[src/rtl/conv_window_enable_gen_pkg.sv]
// conv_pkg: types and helpers shared by the 2-D conv window enable generator.
//   state_t    : frame FSM state (IDLE, RUN, DONE)
//   DIM_W_DEF  : default width of image dimensions and position counters
//   K_W_DEF    : default width of patch size / stride fields
//   cfg_ok()   : start-time configuration check, arguments zero-extended to CFG_W
package conv_pkg;

   localparam int DIM_W_DEF = 8;
   localparam int K_W_DEF   = 3;
   localparam int CFG_W     = 16;

   typedef enum logic [1:0] {
      IDLE = 2'd0,
      RUN  = 2'd1,
      DONE = 2'd2
   } state_t;

   // A frame is runnable only if the patch is non-empty, the step is non-zero
   // and a PxP patch fits inside the image on both axes.
   function automatic logic cfg_ok(input logic [CFG_W-1:0] p,
                                   input logic [CFG_W-1:0] s,
                                   input logic [CFG_W-1:0] w,
                                   input logic [CFG_W-1:0] h);
      return (p != '0) && (s != '0) && (p <= w) && (p <= h);
   endfunction

endpackage

[src/rtl/conv_window_enable_gen_stride_phase_ctr.sv]
// stride_phase_ctr: modulo-S phase counter for one scan axis.
//   clk, rst : clock, asynchronous active-low reset
//   clear    : force phase to 0 (row start / frame start)
//   step     : one position advance on this axis
//   pos      : current position on this axis
//   thresh   : first eligible position (P-1)
//   stride   : step size S (non-zero while in use)
//   hit      : position is eligible and phase is 0, i.e. stride-aligned
module stride_phase_ctr #(
   parameter int POS_W = 8,
   parameter int K_W   = 3
) (
   input  logic             clk,
   input  logic             rst,
   input  logic             clear,
   input  logic             step,
   input  logic [POS_W-1:0] pos,
   input  logic [K_W-1:0]   thresh,
   input  logic [K_W-1:0]   stride,
   output logic             hit
);

   logic [K_W-1:0] phase;
   logic           past_thr;

   // The phase sits at 0 until the threshold is reached, so the first
   // eligible position is always aligned without any subtraction.
   assign past_thr = (pos >= POS_W'(thresh));
   assign hit      = past_thr && (phase == '0);

   always_ff @(posedge clk or negedge rst) begin
      if (!rst) begin
         phase <= '0;
      end else if (clear) begin
         phase <= '0;
      end else if (step && past_thr) begin
         phase <= (phase == stride - 1'b1) ? '0 : phase + 1'b1;
      end
   end

endmodule

[src/rtl/conv_window_enable_gen.sv]
// conv_window_enable_gen: 2-D raster window enable generator.
// Tracks a raster pixel stream over a frame and flags each pixel that
// completes a stride-aligned PxP window, one cycle after that pixel.
//   clk, rst        : clock, asynchronous active-low reset
//   start           : latch config and begin a frame (ignored while busy)
//   img_width/height: frame dimensions
//   patch_size      : window side P
//   stride          : window step S on both axes
//   pix_valid       : one raster pixel accepted this cycle
//   conv_enable     : registered window-complete flag
//   win_col/win_row : window indices of the last asserted enable
//   frame_done      : pulse with the last pixel's registered result
//   busy            : frame in progress
//   cfg_err         : pulse on a rejected start
module conv_window_enable_gen
   import conv_pkg::*;
#(
   parameter int DIM_W = DIM_W_DEF,
   parameter int K_W   = K_W_DEF
) (
   input  logic             clk,
   input  logic             rst,
   input  logic             start,
   input  logic [DIM_W-1:0] img_width,
   input  logic [DIM_W-1:0] img_height,
   input  logic [K_W-1:0]   patch_size,
   input  logic [K_W-1:0]   stride,
   input  logic             pix_valid,
   output logic             conv_enable,
   output logic [DIM_W-1:0] win_col,
   output logic [DIM_W-1:0] win_row,
   output logic             frame_done,
   output logic             busy,
   output logic             cfg_err
);

   state_t           state;
   logic [DIM_W-1:0] cfg_w;
   logic [DIM_W-1:0] cfg_h;
   logic [K_W-1:0]   cfg_p;
   logic [K_W-1:0]   cfg_s;
   logic [K_W-1:0]   p_m1;

   logic [DIM_W-1:0] col;
   logic [DIM_W-1:0] row;
   logic [DIM_W-1:0] wc_cnt;     // windows emitted so far in this row
   logic [DIM_W-1:0] wr_cnt;     // window rows completed so far in this frame

   logic             start_req;
   logic             start_good;
   logic             start_ok;
   logic             start_bad;
   logic             pix_go;
   logic             row_end;
   logic             frame_end;
   logic             h_hit;
   logic             v_hit;
   logic             win_hit;

   assign p_m1 = cfg_p - 1'b1;

   assign start_req  = start && (state != RUN);
   assign start_good = cfg_ok(CFG_W'(patch_size), CFG_W'(stride),
                              CFG_W'(img_width), CFG_W'(img_height));
   assign start_ok   = start_req && start_good;
   assign start_bad  = start_req && !start_good;

   assign pix_go    = (state == RUN) && pix_valid;
   assign row_end   = pix_go && (col == cfg_w - 1'b1);
   assign frame_end = row_end && (row == cfg_h - 1'b1);
   assign win_hit   = h_hit && v_hit;

   // Horizontal phase restarts every row; vertical phase only per frame.
   stride_phase_ctr #(.POS_W(DIM_W), .K_W(K_W)) u_hph (
      .clk    (clk),
      .rst    (rst),
      .clear  (start_ok || row_end),
      .step   (pix_go),
      .pos    (col),
      .thresh (p_m1),
      .stride (cfg_s),
      .hit    (h_hit)
   );

   stride_phase_ctr #(.POS_W(DIM_W), .K_W(K_W)) u_vph (
      .clk    (clk),
      .rst    (rst),
      .clear  (start_ok),
      .step   (row_end),
      .pos    (row),
      .thresh (p_m1),
      .stride (cfg_s),
      .hit    (v_hit)
   );

   always_ff @(posedge clk or negedge rst) begin
      if (!rst) begin
         state       <= IDLE;
         cfg_w       <= '0;
         cfg_h       <= '0;
         cfg_p       <= '0;
         cfg_s       <= '0;
         col         <= '0;
         row         <= '0;
         wc_cnt      <= '0;
         wr_cnt      <= '0;
         conv_enable <= 1'b0;
         win_col     <= '0;
         win_row     <= '0;
         frame_done  <= 1'b0;
         busy        <= 1'b0;
         cfg_err     <= 1'b0;
      end else begin
         cfg_err     <= start_bad;
         conv_enable <= 1'b0;
         frame_done  <= 1'b0;

         if (start_ok) begin
            cfg_w  <= img_width;
            cfg_h  <= img_height;
            cfg_p  <= patch_size;
            cfg_s  <= stride;
            col    <= '0;
            row    <= '0;
            wc_cnt <= '0;
            wr_cnt <= '0;
            state  <= RUN;
            busy   <= 1'b1;
         end else if (state == RUN) begin
            if (pix_go) begin
               conv_enable <= win_hit;
               if (win_hit) begin
                  win_col <= wc_cnt;
                  win_row <= wr_cnt;
                  wc_cnt  <= wc_cnt + 1'b1;
               end
               if (row_end) begin
                  col    <= '0;
                  wc_cnt <= '0;
                  // Every aligned row holds at least one window since P<=width.
                  if (v_hit) begin
                     wr_cnt <= wr_cnt + 1'b1;
                  end
                  if (frame_end) begin
                     row        <= '0;
                     state      <= DONE;
                     busy       <= 1'b0;
                     frame_done <= 1'b1;
                  end else begin
                     row <= row + 1'b1;
                  end
               end else begin
                  col <= col + 1'b1;
               end
            end
         end else if (state == DONE) begin
            state <= IDLE;
         end
      end
   end

endmodule

[config.mk]
export PLATFORM = asap7
export DESIGN_NAME = conv_window_enable_gen
export DESIGN_NICKNAME = d
export VERILOG_FILES = /design/src/rtl/conv_window_enable_gen_pkg.sv /design/src/rtl/conv_window_enable_gen_stride_phase_ctr.sv /design/src/rtl/conv_window_enable_gen.sv
export SDC_FILE = /design/constraint.sdc
export NUM_CORES = 1
export LEC_CHECK = 0
export BUFFER_PORTS_ARGS = -buffer_cell BUFx4_ASAP7_75t_R
export CAP_MARGIN = 20
export CORE_UTILIZATION = 55
export CORNER = WC
export DETAILED_ROUTE_END_ITERATION = 10
export PLACE_DENSITY = 0.79
export SLEW_MARGIN = 20
export SYNTH_ARGS = -nofsm -noshare
export SYNTH_HDL_FRONTEND = slang
export SYNTH_SLANG_ARGS = --single-unit
[constraint.sdc]
# times in ps, capacitances in fF
create_clock -name clk -period 600 [get_ports clk]
set_input_delay 60 -clock clk [delete_from_list [all_inputs] [get_ports clk]]
set_output_delay 60 -clock clk [all_outputs]
set_load 2 [all_outputs]
[asap7_excerpts/config.mk]
# From asap7/config.mk (excerpt)
# The design's config.mk overrides what is set with ?=.
export DONT_USE_CELLS          = *x1p*_ASAP7* *xp*_ASAP7*
export DONT_USE_CELLS          += SDF* ICG*
export MIN_ROUTING_LAYER       ?= M2
export MIN_CLK_ROUTING_LAYER   ?= M4
export MAX_ROUTING_LAYER       ?= M7
[asap7_excerpts/tech.lef]
# From asap7/lef/asap7_tech_1x_201209.lef (excerpt)
LAYER M2
  TYPE ROUTING ;
  DIRECTION HORIZONTAL ;
  WIDTH 0.018 ;
  PITCH 0.045 0.036 ;
END M2
LAYER M3
  TYPE ROUTING ;
  DIRECTION VERTICAL ;
  PITCH 0.036 ;
  WIDTH 0.018 ;
END M3
LAYER M4
  TYPE ROUTING ;
  DIRECTION HORIZONTAL ;
  PITCH 0.048 ;
  WIDTH 0.024 ;
END M4
LAYER M5
  TYPE ROUTING ;
  DIRECTION VERTICAL ;
  PITCH 0.048 ;
  WIDTH 0.024 ;
END M5
LAYER M6
  TYPE ROUTING ;
  DIRECTION HORIZONTAL ;
  PITCH 0.064 ;
  WIDTH 0.032 ;
END M6
LAYER M7
  TYPE ROUTING ;
  DIRECTION VERTICAL ;
  PITCH 0.064 ;
  WIDTH 0.032 ;
  TYPE ROUTING ;
  DIRECTION VERTICAL ;
END M7
# From asap7/lef/asap7sc7p5t_28_R_1x_220121a.lef (excerpt)
SITE asap7sc7p5t
  CLASS CORE ;
  SIZE 0.054 BY 0.270 ;
END asap7sc7p5t
[asap7_excerpts/setRC.tcl]
# From asap7/setRC.tcl (excerpt)
# Resistance in kohm and capacitance in fF, per um of wire. Final timing uses extracted values instead.
set_layer_rc -layer M2 -resistance 4.62311E-02 -capacitance 1.84542E-01
set_layer_rc -layer M3 -resistance 3.63251E-02 -capacitance 1.53955E-01
set_layer_rc -layer M4 -resistance 2.03083E-02 -capacitance 1.89434E-01
set_layer_rc -layer M5 -resistance 1.93005E-02 -capacitance 1.71593E-01
set_layer_rc -layer M6 -resistance 1.18619E-02 -capacitance 1.76146E-01
set_layer_rc -layer M7 -resistance 1.25311E-02 -capacitance 1.47030E-01
set_wire_rc -signal -resistance 3.23151E-02 -capacitance 1.73323E-01
set_wire_rc -clock -resistance 5.13971E-02 -capacitance 1.44549E-01
[asap7_excerpts/cells.lib]
/* Excerpt of the cell library that the flow read, with its values unchanged. It holds, for a
   selection of cell families, the type with the most total area after synthesis. It also covers
   part of the worst setup path after synthesis. Some of that path's arcs have their delay table,
   with only the index points near the path's slews and loads. Of an arc's conditions, only those
   that set its delay on the path are kept. All files have the units and conditions of the first.
   Other cells, attributes and tables are omitted. */
/* asap7/lib/NLDM/asap7sc7p5t_INVBUF_RVT_SS_nldm_220122.lib.gz */
library (asap7sc7p5t_INVBUF_RVT_SS_nldm_211120) {
  delay_model : table_lookup;
  capacitive_load_unit (1,ff);
  leakage_power_unit : "1pW";
  time_unit : "1ps";
  voltage_unit : "1V";
  nom_temperature : 100;
  nom_voltage : 0.63;
  operating_conditions (PVT_0P63V_100C) {
    process : 1;
    temperature : 100;
    voltage : 0.63;
  }
  lu_table_template (delay_template_7x7_x1) {
    variable_1 : input_net_transition;
    variable_2 : total_output_net_capacitance;
  }
  cell (BUFx6f_ASAP7_75t_R) {
    area : 0.1458;
    pin (Y) {
      direction : output;
      function : "A";
      timing () {
        related_pin : "A";
        timing_sense : positive_unate;
        timing_type : combinational;
        cell_fall (delay_template_7x7_x1) {
          index_1 ("10, 20, 40");
          index_2 ("5.76, 11.52");
          values ( \
            "28.6431, 34.2268", \
            "32.1925, 37.8381", \
            "39.0962, 44.7122" \
          );
        }
      }
    }
    pin (A) {
      direction : input;
      capacitance : 1.11924;
      rise_capacitance : 1.11924;
      fall_capacitance : 1.11802;
    }
  }
}
/* asap7/lib/NLDM/asap7sc7p5t_SEQ_RVT_SS_nldm_220123.lib */
library (asap7sc7p5t_SEQ_RVT_SS_nldm_220123) {
  lu_table_template (delay_template_7x7) {
    variable_1 : input_net_transition;
    variable_2 : total_output_net_capacitance;
  }
  cell (DFFASRHQNx1_ASAP7_75t_R) {
    area : 0.37908;
    leakage_power () {
      value : 4004.39;
    }
    pin (QN) {
      direction : output;
      function : "IQN";
      timing () {
        related_pin : "CLK";
        timing_sense : non_unate;
        timing_type : rising_edge;
        cell_rise (delay_template_7x7) {
          index_1 ("5, 10");
          index_2 ("0.72, 1.44");
          values ( \
            "75.4111, 83.5419", \
            "77.2531, 85.3986" \
          );
        }
      }
    }
    pin (CLK) {
      direction : input;
      capacitance : 0.433982;
      rise_capacitance : 0.433982;
      fall_capacitance : 0.433396;
    }
    pin (D) {
      direction : input;
      capacitance : 0.527811;
      rise_capacitance : 0.527811;
      fall_capacitance : 0.521693;
    }
    pin (RESETN) {
      direction : input;
      capacitance : 0.704025;
      rise_capacitance : 0.704025;
      fall_capacitance : 0.701066;
    }
    pin (SETN) {
      direction : input;
      capacitance : 1.02641;
      rise_capacitance : 1.02641;
      fall_capacitance : 1.0259;
    }
    ff (IQN,IQNN) {
      clear : "!SETN";
      clocked_on : "CLK";
      next_state : "!D";
      preset : "!RESETN";
    }
  }
}
/* asap7/lib/NLDM/asap7sc7p5t_SIMPLE_RVT_SS_nldm_211120.lib.gz */
library (asap7sc7p5t_SIMPLE_RVT_SS_nldm_211120) {
  lu_table_template (delay_template_7x7_x1) {
    variable_1 : input_net_transition;
    variable_2 : total_output_net_capacitance;
  }
  cell (AND2x4_ASAP7_75t_R) {
    area : 0.1458;
    pin (Y) {
      direction : output;
      function : "(A * B)";
      timing () {
        related_pin : "B";
        timing_sense : positive_unate;
        timing_type : combinational;
        cell_rise (delay_template_7x7_x1) {
          index_1 ("5, 10, 20");
          index_2 ("2.88, 5.76");
          values ( \
            "26.8267, 32.4582", \
            "28.371, 33.9928", \
            "31.7077, 37.3114" \
          );
        }
      }
    }
    pin (A) {
      direction : input;
      capacitance : 0.952813;
      rise_capacitance : 0.952813;
      fall_capacitance : 0.933266;
    }
    pin (B) {
      direction : input;
      capacitance : 0.914873;
      rise_capacitance : 0.914334;
      fall_capacitance : 0.914873;
    }
  }
  cell (AND3x1_ASAP7_75t_R) {
    area : 0.08748;
    leakage_power () {
      value : 1507.8;
    }
    pin (Y) {
      direction : output;
      function : "(A * B * C)";
      timing () {
        related_pin : "C";
        timing_sense : positive_unate;
        timing_type : combinational;
        cell_rise (delay_template_7x7_x1) {
          index_1 ("40, 80");
          index_2 ("0.72, 1.44, 2.88");
          values ( \
            "41.2338, 47.1267, 57.3482", \
            "47.3412, 53.3992, 63.8947" \
          );
        }
      }
    }
    pin (A) {
      direction : input;
      capacitance : 0.548668;
      rise_capacitance : 0.547046;
      fall_capacitance : 0.548668;
    }
    pin (B) {
      direction : input;
      capacitance : 0.511133;
      rise_capacitance : 0.511133;
      fall_capacitance : 0.501984;
    }
    pin (C) {
      direction : input;
      capacitance : 0.510343;
      rise_capacitance : 0.510343;
      fall_capacitance : 0.499426;
    }
  }
  cell (OR5x1_ASAP7_75t_R) {
    area : 0.11664;
    pin (Y) {
      direction : output;
      function : "(A) + (B) + (C) + (D) + (E)";
      timing () {
        related_pin : "D";
        timing_sense : positive_unate;
        timing_type : combinational;
        cell_fall (delay_template_7x7_x1) {
          index_1 ("10, 20");
          index_2 ("0.72, 1.44");
          values ( \
            "70.6704, 77.7571", \
            "72.6214, 79.7066" \
          );
        }
      }
    }
    pin (A) {
      direction : input;
      capacitance : 0.483058;
      rise_capacitance : 0.483058;
      fall_capacitance : 0.480976;
    }
    pin (B) {
      direction : input;
      capacitance : 0.434739;
      rise_capacitance : 0.428503;
      fall_capacitance : 0.434739;
    }
    pin (C) {
      direction : input;
      capacitance : 0.433194;
      rise_capacitance : 0.425076;
      fall_capacitance : 0.433194;
    }
    pin (D) {
      direction : input;
      capacitance : 0.434474;
      rise_capacitance : 0.424912;
      fall_capacitance : 0.434474;
    }
    pin (E) {
      direction : input;
      capacitance : 0.47167;
      rise_capacitance : 0.461119;
      fall_capacitance : 0.47167;
    }
  }
  cell (XNOR2x2_ASAP7_75t_R) {
    area : 0.16038;
    leakage_power () {
      value : 3279.96;
    }
    pin (Y) {
      direction : output;
      function : "(A * B) + (!A * !B)";
    }
    pin (A) {
      direction : input;
      capacitance : 0.902191;
      rise_capacitance : 0.901377;
      fall_capacitance : 0.902191;
    }
    pin (B) {
      direction : input;
      capacitance : 0.858791;
      rise_capacitance : 0.858791;
      fall_capacitance : 0.773648;
    }
  }
  cell (XOR2x2_ASAP7_75t_R) {
    area : 0.16038;
    pin (Y) {
      direction : output;
      function : "(A * !B) + (!A * B)";
      timing () {
        related_pin : "B";
        timing_sense : negative_unate;
        timing_type : combinational;
        when : "A";
        cell_rise (delay_template_7x7_x1) {
          index_1 ("10, 20, 40, 80");
          index_2 ("1.44, 2.88");
          values ( \
            "49.7618, 55.7399", \
            "53.2917, 59.2748", \
            "59.9333, 65.8999", \
            "69.838, 75.7896" \
          );
        }
      }
    }
    pin (A) {
      direction : input;
      capacitance : 0.847255;
      rise_capacitance : 0.783507;
      fall_capacitance : 0.847255;
    }
    pin (B) {
      direction : input;
      capacitance : 0.901156;
      rise_capacitance : 0.901156;
      fall_capacitance : 0.893152;
    }
  }
}
Word level (Yosys, flattened, before mapping)

Index checks and enable logic that the tools add are counted.

Flip-flop bits (word level): 82
Word-level logic and storage cells: 122
Output and inout bits: 20
Input port bits: 26

Add/sub/neg operators: 10
Muxes and demuxes: 44
Equality and inequality tests: 10
Reductions and logical operators: 36
Order comparisons: 4
Bitwise operators: 1

Operators by type and width:

| kind                                                   | number |
|---|---|
| two-way mux 8 bit                                      | 19 |
| adder 8 x 1 -> 8 bit (second input constant)           | 4 |
| two-way mux 3 bit                                      | 6 |
| == test 8 bit                                          | 2 |
| greater-or-equal comparator 8 x 3 -> 1 bit             | 2 |
| less-or-equal comparator 3 x 8 -> 1 bit                | 2 |
| AND reduction 4 bit                                    | 4 |
| subtractor 8 x 1 -> 8 bit (second input constant)      | 2 |
| logical AND 1 bit                                      | 14 |
| nonzero test 2 bit                                     | 7 |
| two-way mux 1 bit                                      | 13 |
| two-way mux 2 bit                                      | 6 |
| nonzero test 3 bit                                     | 4 |
| inequality test 3 bit (second input constant)          | 3 |
| adder 3 x 1 -> 3 bit (second input constant)           | 2 |
| == test 3 bit                                          | 2 |
| logical NOT 3 bit                                      | 2 |
| AND reduction 3 bit                                    | 2 |
| subtractor 3 x 1 -> 3 bit (second input constant)      | 2 |
| == test 2 x 1 -> 1 bit (second input constant)         | 1 |
| == test 2 bit (second input constant)                  | 1 |
| inequality test 2 x 1 -> 1 bit (second input constant) | 1 |
| AND reduction 2 bit                                    | 1 |
| logical NOT 1 bit                                      | 1 |
| other kinds (2)                                        | 2 |

Logic depth before layout (Yosys ltp)

Depth after elaboration: 9
Gate-level depth with buffers: 11
Mapped depth without buffers: 8

Modules after synthesis

From an unflattened synthesis, not the netlist that was laid out.

Cell total of the unflattened synthesis: 531
Area, all modules: 73.877 um2

Modules (own cells, without submodules):

| module                 | times used | cells an instance | area each (um2) | seq. area each (um2) |
|---|---|---|---|---|
| conv_window_enable_gen | 1          | 433               | 62.942          | 28.810 |
| stride_phase_ctr       | 2          | 49                | 5.468           | 1.137 |

Least setup slack after synthesis

OpenSTA, ideal clock, no wires.

Kind: register -> register
Start: reg cfg_w[2]
End: reg wr_cnt[7]
Cell stages (with the launch flop): 11
Slack: -18.1 ps
Library setup time: 33.3 ps
Path buffers: 2
Period minus slack after synthesis: 618.1 ps
Required time: 566.7 ps
Data arrival time: 584.8 ps
Path through: DFFASRHQNx1 BUFx6f AND5x1 AND3x1 XNOR2x2 OR3x1 OR3x1 BUFx6f OR5x1 XOR2x2 AND2x4

Word-level cells in the longest chain between the ends: 5

RTL lines:

| what                          | line                          | source |
|---|---|---|
| start: declaration            | conv_window_enable_gen.sv:38  | `logic [DIM_W-1:0] cfg_w;` |
| start signal: assignment      | conv_window_enable_gen.sv:119 | `cfg_w <= img_width;` |
| subtractor 8 x 1 -> 8 bit     | conv_window_enable_gen.sv:69  | `assign row_end = pix_go && (col == cfg_w - 1'b1);` |
| == test 8 bit                 | conv_window_enable_gen.sv:69  |  |
| logical AND 1 bit             | conv_window_enable_gen.sv:69  |  |
| nonzero test 2 bit (no line)  | n/a                           |  |
| AND reduction 4 bit (no line) | n/a                           |  |
| end signal: assignment        | conv_window_enable_gen.sv:142 | `wr_cnt <= wr_cnt + 1'b1;` |
| end: declaration              | conv_window_enable_gen.sv:47  | `logic [DIM_W-1:0] wr_cnt;` |

Every way passes these cells.
A chain may end at the register's enable or synchronous reset.

Worst setup path after layout

Start: reg cfg_w[1]
End: reg row[7]

Word-level cells in the longest chain between the ends: 9
Elaborated cells on any way between the ends: 11
Those cells by class: add/sub: 1; eq/ne: 1; mux: 5; reduce/logical: 4

RTL lines:

| what                        | line                          | source |
|---|---|---|
| subtractor 8 x 1 -> 8 bit * | conv_window_enable_gen.sv:69  |  |
| == test 8 bit *             | conv_window_enable_gen.sv:69  |  |
| logical AND 1 bit *         | conv_window_enable_gen.sv:69  |  |
| logical AND 1 bit           | conv_window_enable_gen.sv:70  | `assign frame_end = row_end && (row == cfg_h - 1'b1);` |
| two-way mux 8 bit           | conv_window_enable_gen.sv:144 | `if (frame_end) begin` |
| two-way mux 8 bit           | conv_window_enable_gen.sv:137 | `if (row_end) begin` |
| two-way mux 8 bit           | conv_window_enable_gen.sv:130 | `if (pix_go) begin` |
| two-way mux 8 bit           | conv_window_enable_gen.sv:129 | `end else if (state == RUN) begin` |
| two-way mux 8 bit           | conv_window_enable_gen.sv:118 | `if (start_ok) begin` |
| end signal: assignment      | conv_window_enable_gen.sv:150 | `row <= row + 1'b1;` |
| end: declaration            | conv_window_enable_gen.sv:45  | `logic [DIM_W-1:0] row;` |

Mark *: on every way between the ends. The rest lies on a longest branch, timed or not. The select of a mux whose other input is x is not followed.

Use of the excerpt's cells after synthesis

Cells by type:

| cell                          | number | area of all instances (um2) |
|---|---|---|
| DFFASRHQNx1                   | 82     | 31.085 |
| AND3x1                        | 43     | 3.762 |
| XNOR2x2                       | 19     | 3.047 |
| XOR2x2                        | 14     | 2.245 |
| BUFx6f                        | 3      | 0.437 |
| AND2x4                        | 1      | 0.146 |
| OR5x1                         | 1      | 0.117 |
| types not in the excerpt (30) | 362    | 32.397 |
| total                         | 525    | 73.235 |

Worst setup path after synthesis, arc by arc

OpenSTA, ideal clock, no wires.

Kind: register -> register
Launch clock arrival: 0.0 ps

Arc by arc:

| cell        | timing arc | edges      | input slew (ps) | load capacitance (fF) | arc delay (ps) | arrival at the output (ps) |
|---|---|---|---|---|---|---|
| DFFASRHQNx1 | CLK->QN    | rise->rise | 0.0             | 1.12                  | 78.1           | 78.1 |
| BUFx6f      | A->Y       | rise->rise | 36.4            | 4.76                  | 33.9           | 112.0 |
| AND5x1      | C->Y       | rise->rise | 18.2            | 2.34                  | 70.0           | 182.0 |
| AND3x1      | C->Y       | rise->rise | 48.3            | 0.86                  | 43.6           | 225.7 |
| XNOR2x2     | B->Y       | rise->fall | 23.4            | 2.33                  | 60.3           | 286.0 |
| OR3x1       | A->Y       | fall->fall | 23.4            | 1.92                  | 52.7           | 338.7 |
| OR3x1       | C->Y       | fall->fall | 30.8            | 1.12                  | 51.3           | 390.1 |
| BUFx6f      | A->Y       | fall->fall | 23.0            | 6.60                  | 34.1           | 424.1 |
| OR5x1       | D->Y       | fall->fall | 18.5            | 1.39                  | 79.0           | 503.1 |
| XOR2x2      | B->Y       | fall->rise | 34.0            | 0.91                  | 55.7           | 558.8 |
| AND2x4      | B->Y       | rise->rise | 16.5            | 0.53                  | 26.0           | 584.8 |

Data arrival time: 584.8 ps
Required time: 566.7 ps
Slack: -18.1 ps

==> summary.md <==
| Metric | Value |
|---|---|
| Grt total ovfl | 0 |
| Worst setup path class | flop to flop |
| Reg clk slew, reported paths | ~38 ps |
| TritonCTS clock tree | built |
| Worst-Skew Late Latency | 96 ps |
| Cell area after synthesis | about 73 um^2 |
| Final worst setup slack | -3.11 ps |
| Worst Tran Pin Value | 145 ps |
| Status | finished with violations |
| Gr usage total | 9.24% |
| P_sw | between 200 and 250 uW |
| Die Ht | ~14 um |
| Internal Power | ~400 uW |
| Via count | roughly 5300 |
| WHS | between 6 and 7 ps |
| First-pass detailed-route iteration total | 4 |
| Flop pwr share | 33.9% |
| Post-layout nets | approximately 720 |
| Vias in the first global route | slightly below 5000 |
| FMAX | between 1500 and 2000 MHz |
| Prevailing post-synth register cell | DFFASRHQNx1 |
| DR WL/cell | approximately 1.7 um |
| Post-synthesis cell type count | 37 |
| Logic pwr share | approximately 54% |
| DRC | 0 |
| Final Max Slew Viols | 0 |
| Yosys reg bits | between 80 and 90 |
| Total die area | around 180 um^2 |
| Async S/R FF share, synth | between 90% and 100% |
| Root Buffer Master | BUFx4 |
| Htree depth | 3 |
| Failing checks | setup timing |
| DIE WIDTH | around 14 um |
| RD Place Congestion | between 0.5 and 0.6 |
| Worst-case clock buffer depth | 2 |
| Diode count | 0 |
| Clk network pwr share | roughly 12% |
| WP data required | ~670 ps |
| I/O pin count | 46 |
| Final hold vios | 0 |
| Pin count of the biggest net entering global routing | a little under 70 |
| Tot Pwr | 643 uW |
| Core region area | between 100 and 150 um^2 |
| CP endpoint kind | flop |
| Yosys warnings | 1 |
| Post-DP HPWL | 991 um |
| Initial DRC Count | between 150 and 200 |
| Most frequent cells in the layout | DFFASRHQNx1 (82), TIEHIx1 (82), INVx1 (64) |
| Switch share | a little under two fifths |
| Worst hold path type | input port to flop |
| IO buf count | 45 |
| Slew margin rel. | a little over half |
| Detail Route Antenna Nets | 0 |
| PwrDens | 7290 nW/um^2 |
| Seq/Total Area, Yosys | between 40% and 50% |
| Clock buffer count from CTS | 9 |
| Post-Layout Inst Area | approximately 90 um^2 |
| Rows | 42 |
| CTS sink cnt | 82 |
| Cells after synthesis | 525 |
| Wirelength, routed | 1.34 mm |
| TNS Setup | -7.08 ps |
| Critical-path maximum fanout | 4 |
| Share of post-route cells with drive strength above 1 | 34.3% |
| Leakage | 912 nW |
| Initial Util | a little under three fifths |
| Place WS | -5.04 ps |
| Final period util | 101% |
| RSZ-0062 raised after global routing | true |
| Setup Viol. Count Final | 3 |
| Syn avg cell area | around 0.14 um^2 |
| Placement Cell Area | 84.2 um^2 |
| Worst Clk Skew | between 8 and 9 ps |
| Fin crit period | between 600 and 700 ps |
| CP Launch Type | flop |
| Max VDD drop | around 2800 uV |
| First-pass GRT wire length | approximately 2.2 mm |
| Max Cap Violations | 0 |
| CP arrival | around 670 ps |
| Via-to-Cell Ratio | approximately 6.8 |
| Area Overhead vs Synth | 20.4% |
critical path: stages, from the launching register on:
cell	delay, ps
DFFASRHQNx1	114
AND2x2	47
AND3x1	41
XNOR2x2	56
OR4x1	65
OR3x1	67
BUFx6f	38
OR4x1	64
XOR2x2	53
AND2x2	28
logic make-up after synthesis:
kind of cell / synth area share [%]
buffers and inverters: 7.55
AOI/OAI and AO/OA: 17.0
DFF: 42.4
and+or+nand+nor: 25.1
other: 0.0597
adders and majority gates: 0.358
xor gates and xnor gates: 7.47
power groups by stage:
| stage | clock (mW) | sequential, mW | combinational (mW) |
|---|---|---|---|
| after CTS | 0.0793 | 0.218 | 0.342 |
| after detailed placement | 0 | 0.221 | 0.340 |
| after floorplan | 0 | 0.216 | 0.281 |
| final | 0.0788 | 0.218 | 0.346 |
| after global routing | 0.0839 | 0.221 | 0.363 |
| after global placement | 0 | 0.220 | 0.335 |
per-layer routing:
metal,share of wire (%),wire (um),vias to the layer above,GRT usage [%]
M1,-,-,2054,-
M2,36,486,2898,20.9
M3,51,687,305,18.9
M4,10,136,29,2.74
M5,2.1,28,0,2.77
M6,0,0,0,0
M7,0,0,-,0
cells in the mapped netlist (2+ instances only):
library cell	instances	area, um^2
DFFASRHQNx1	82	31.1
INVx1	65	2.84
AND3x1	43	3.76
NOR2x1	34	2.97
AO21x1	31	2.71
OA21x2	28	2.86
OR3x1	28	2.45
BUFx2	23	1.68
NAND2x1	22	1.92
XNOR2x2	19	3.05
OR2x2	18	1.57
AND2x2	17	1.49
AOI21x1	15	1.75
XOR2x2	14	2.25
AND4x1	13	1.33
AND5x1	11	1.28
AO32x1	9	1.05
AO221x1	8	1.17
OA211x2	8	0.933
OR4x1	8	0.816
AOI211x1	4	0.700
OAI21x1	4	0.467
BUFx6f	3	0.437
OA31x2	3	0.656
MAJx2	2	0.262
NOR3x1	2	0.321
stage by stage:
stage | std cells | util, %
after detailed placement | 742 | 64.5
after floorplan | 606 | -
after CTS | 764 | 66.2
after global placement | 742 | 64.5
final | 781 | 67.6
after global routing | 781 | 67.6
path summary, 6_finish.rpt:
check | start | to | slack (ps) | cells past startpoint
max in group asynchronous | rst | win_col[0] | 516 | 3
worst min-delay path | img_width[2] | cfg_w[2] | 6 | 2
worst max register to register | cfg_w[1] | row[7] | -3 | 9
min in group asynchronous | rst | col[3] | 22 | 3
worst min register to register | win_row[6] | win_row[6] | 83 | 1
worst max-delay path | cfg_w[1] | row[7] | -3 | 9
sequential cells by signal (all words and copies together), names as in the netlist:
name / flops
busy: 1
cfg_err: 1
cfg_h: 8
cfg_p: 3
cfg_s: 3
cfg_w: 8
col: 8
conv_enable: 1
frame_done: 1
row: 8
state: 2
u_hph.phase: 3
u_vph.phase: 3
wc_cnt: 8
win_col: 8
win_row: 8
wr_cnt: 8
final cells by class:
cell class / instances / area, um^2
clock inverters: 3 / 0.262
repair buffers: 105 / 9.58
tie cells: 82 / 3.59
flip-flops and latches: 82 / 31.1
multi-input cells: 347 / 36.9
fillers: 666 / 42.2
clock buffers: 13 / 1.44
well taps: 84 / 2.45
inverters: 65 / 2.86
what timing repair did:
action	4_1_cts	5_1_grt
hold buffers	0	14
setup buffers	6	1
pin swaps	9	8
endpoints found under the setup margin	8	28
hold endpoints to repair	0	30
gates resized for setup	1	9
(Power assumes the default switching activity.)
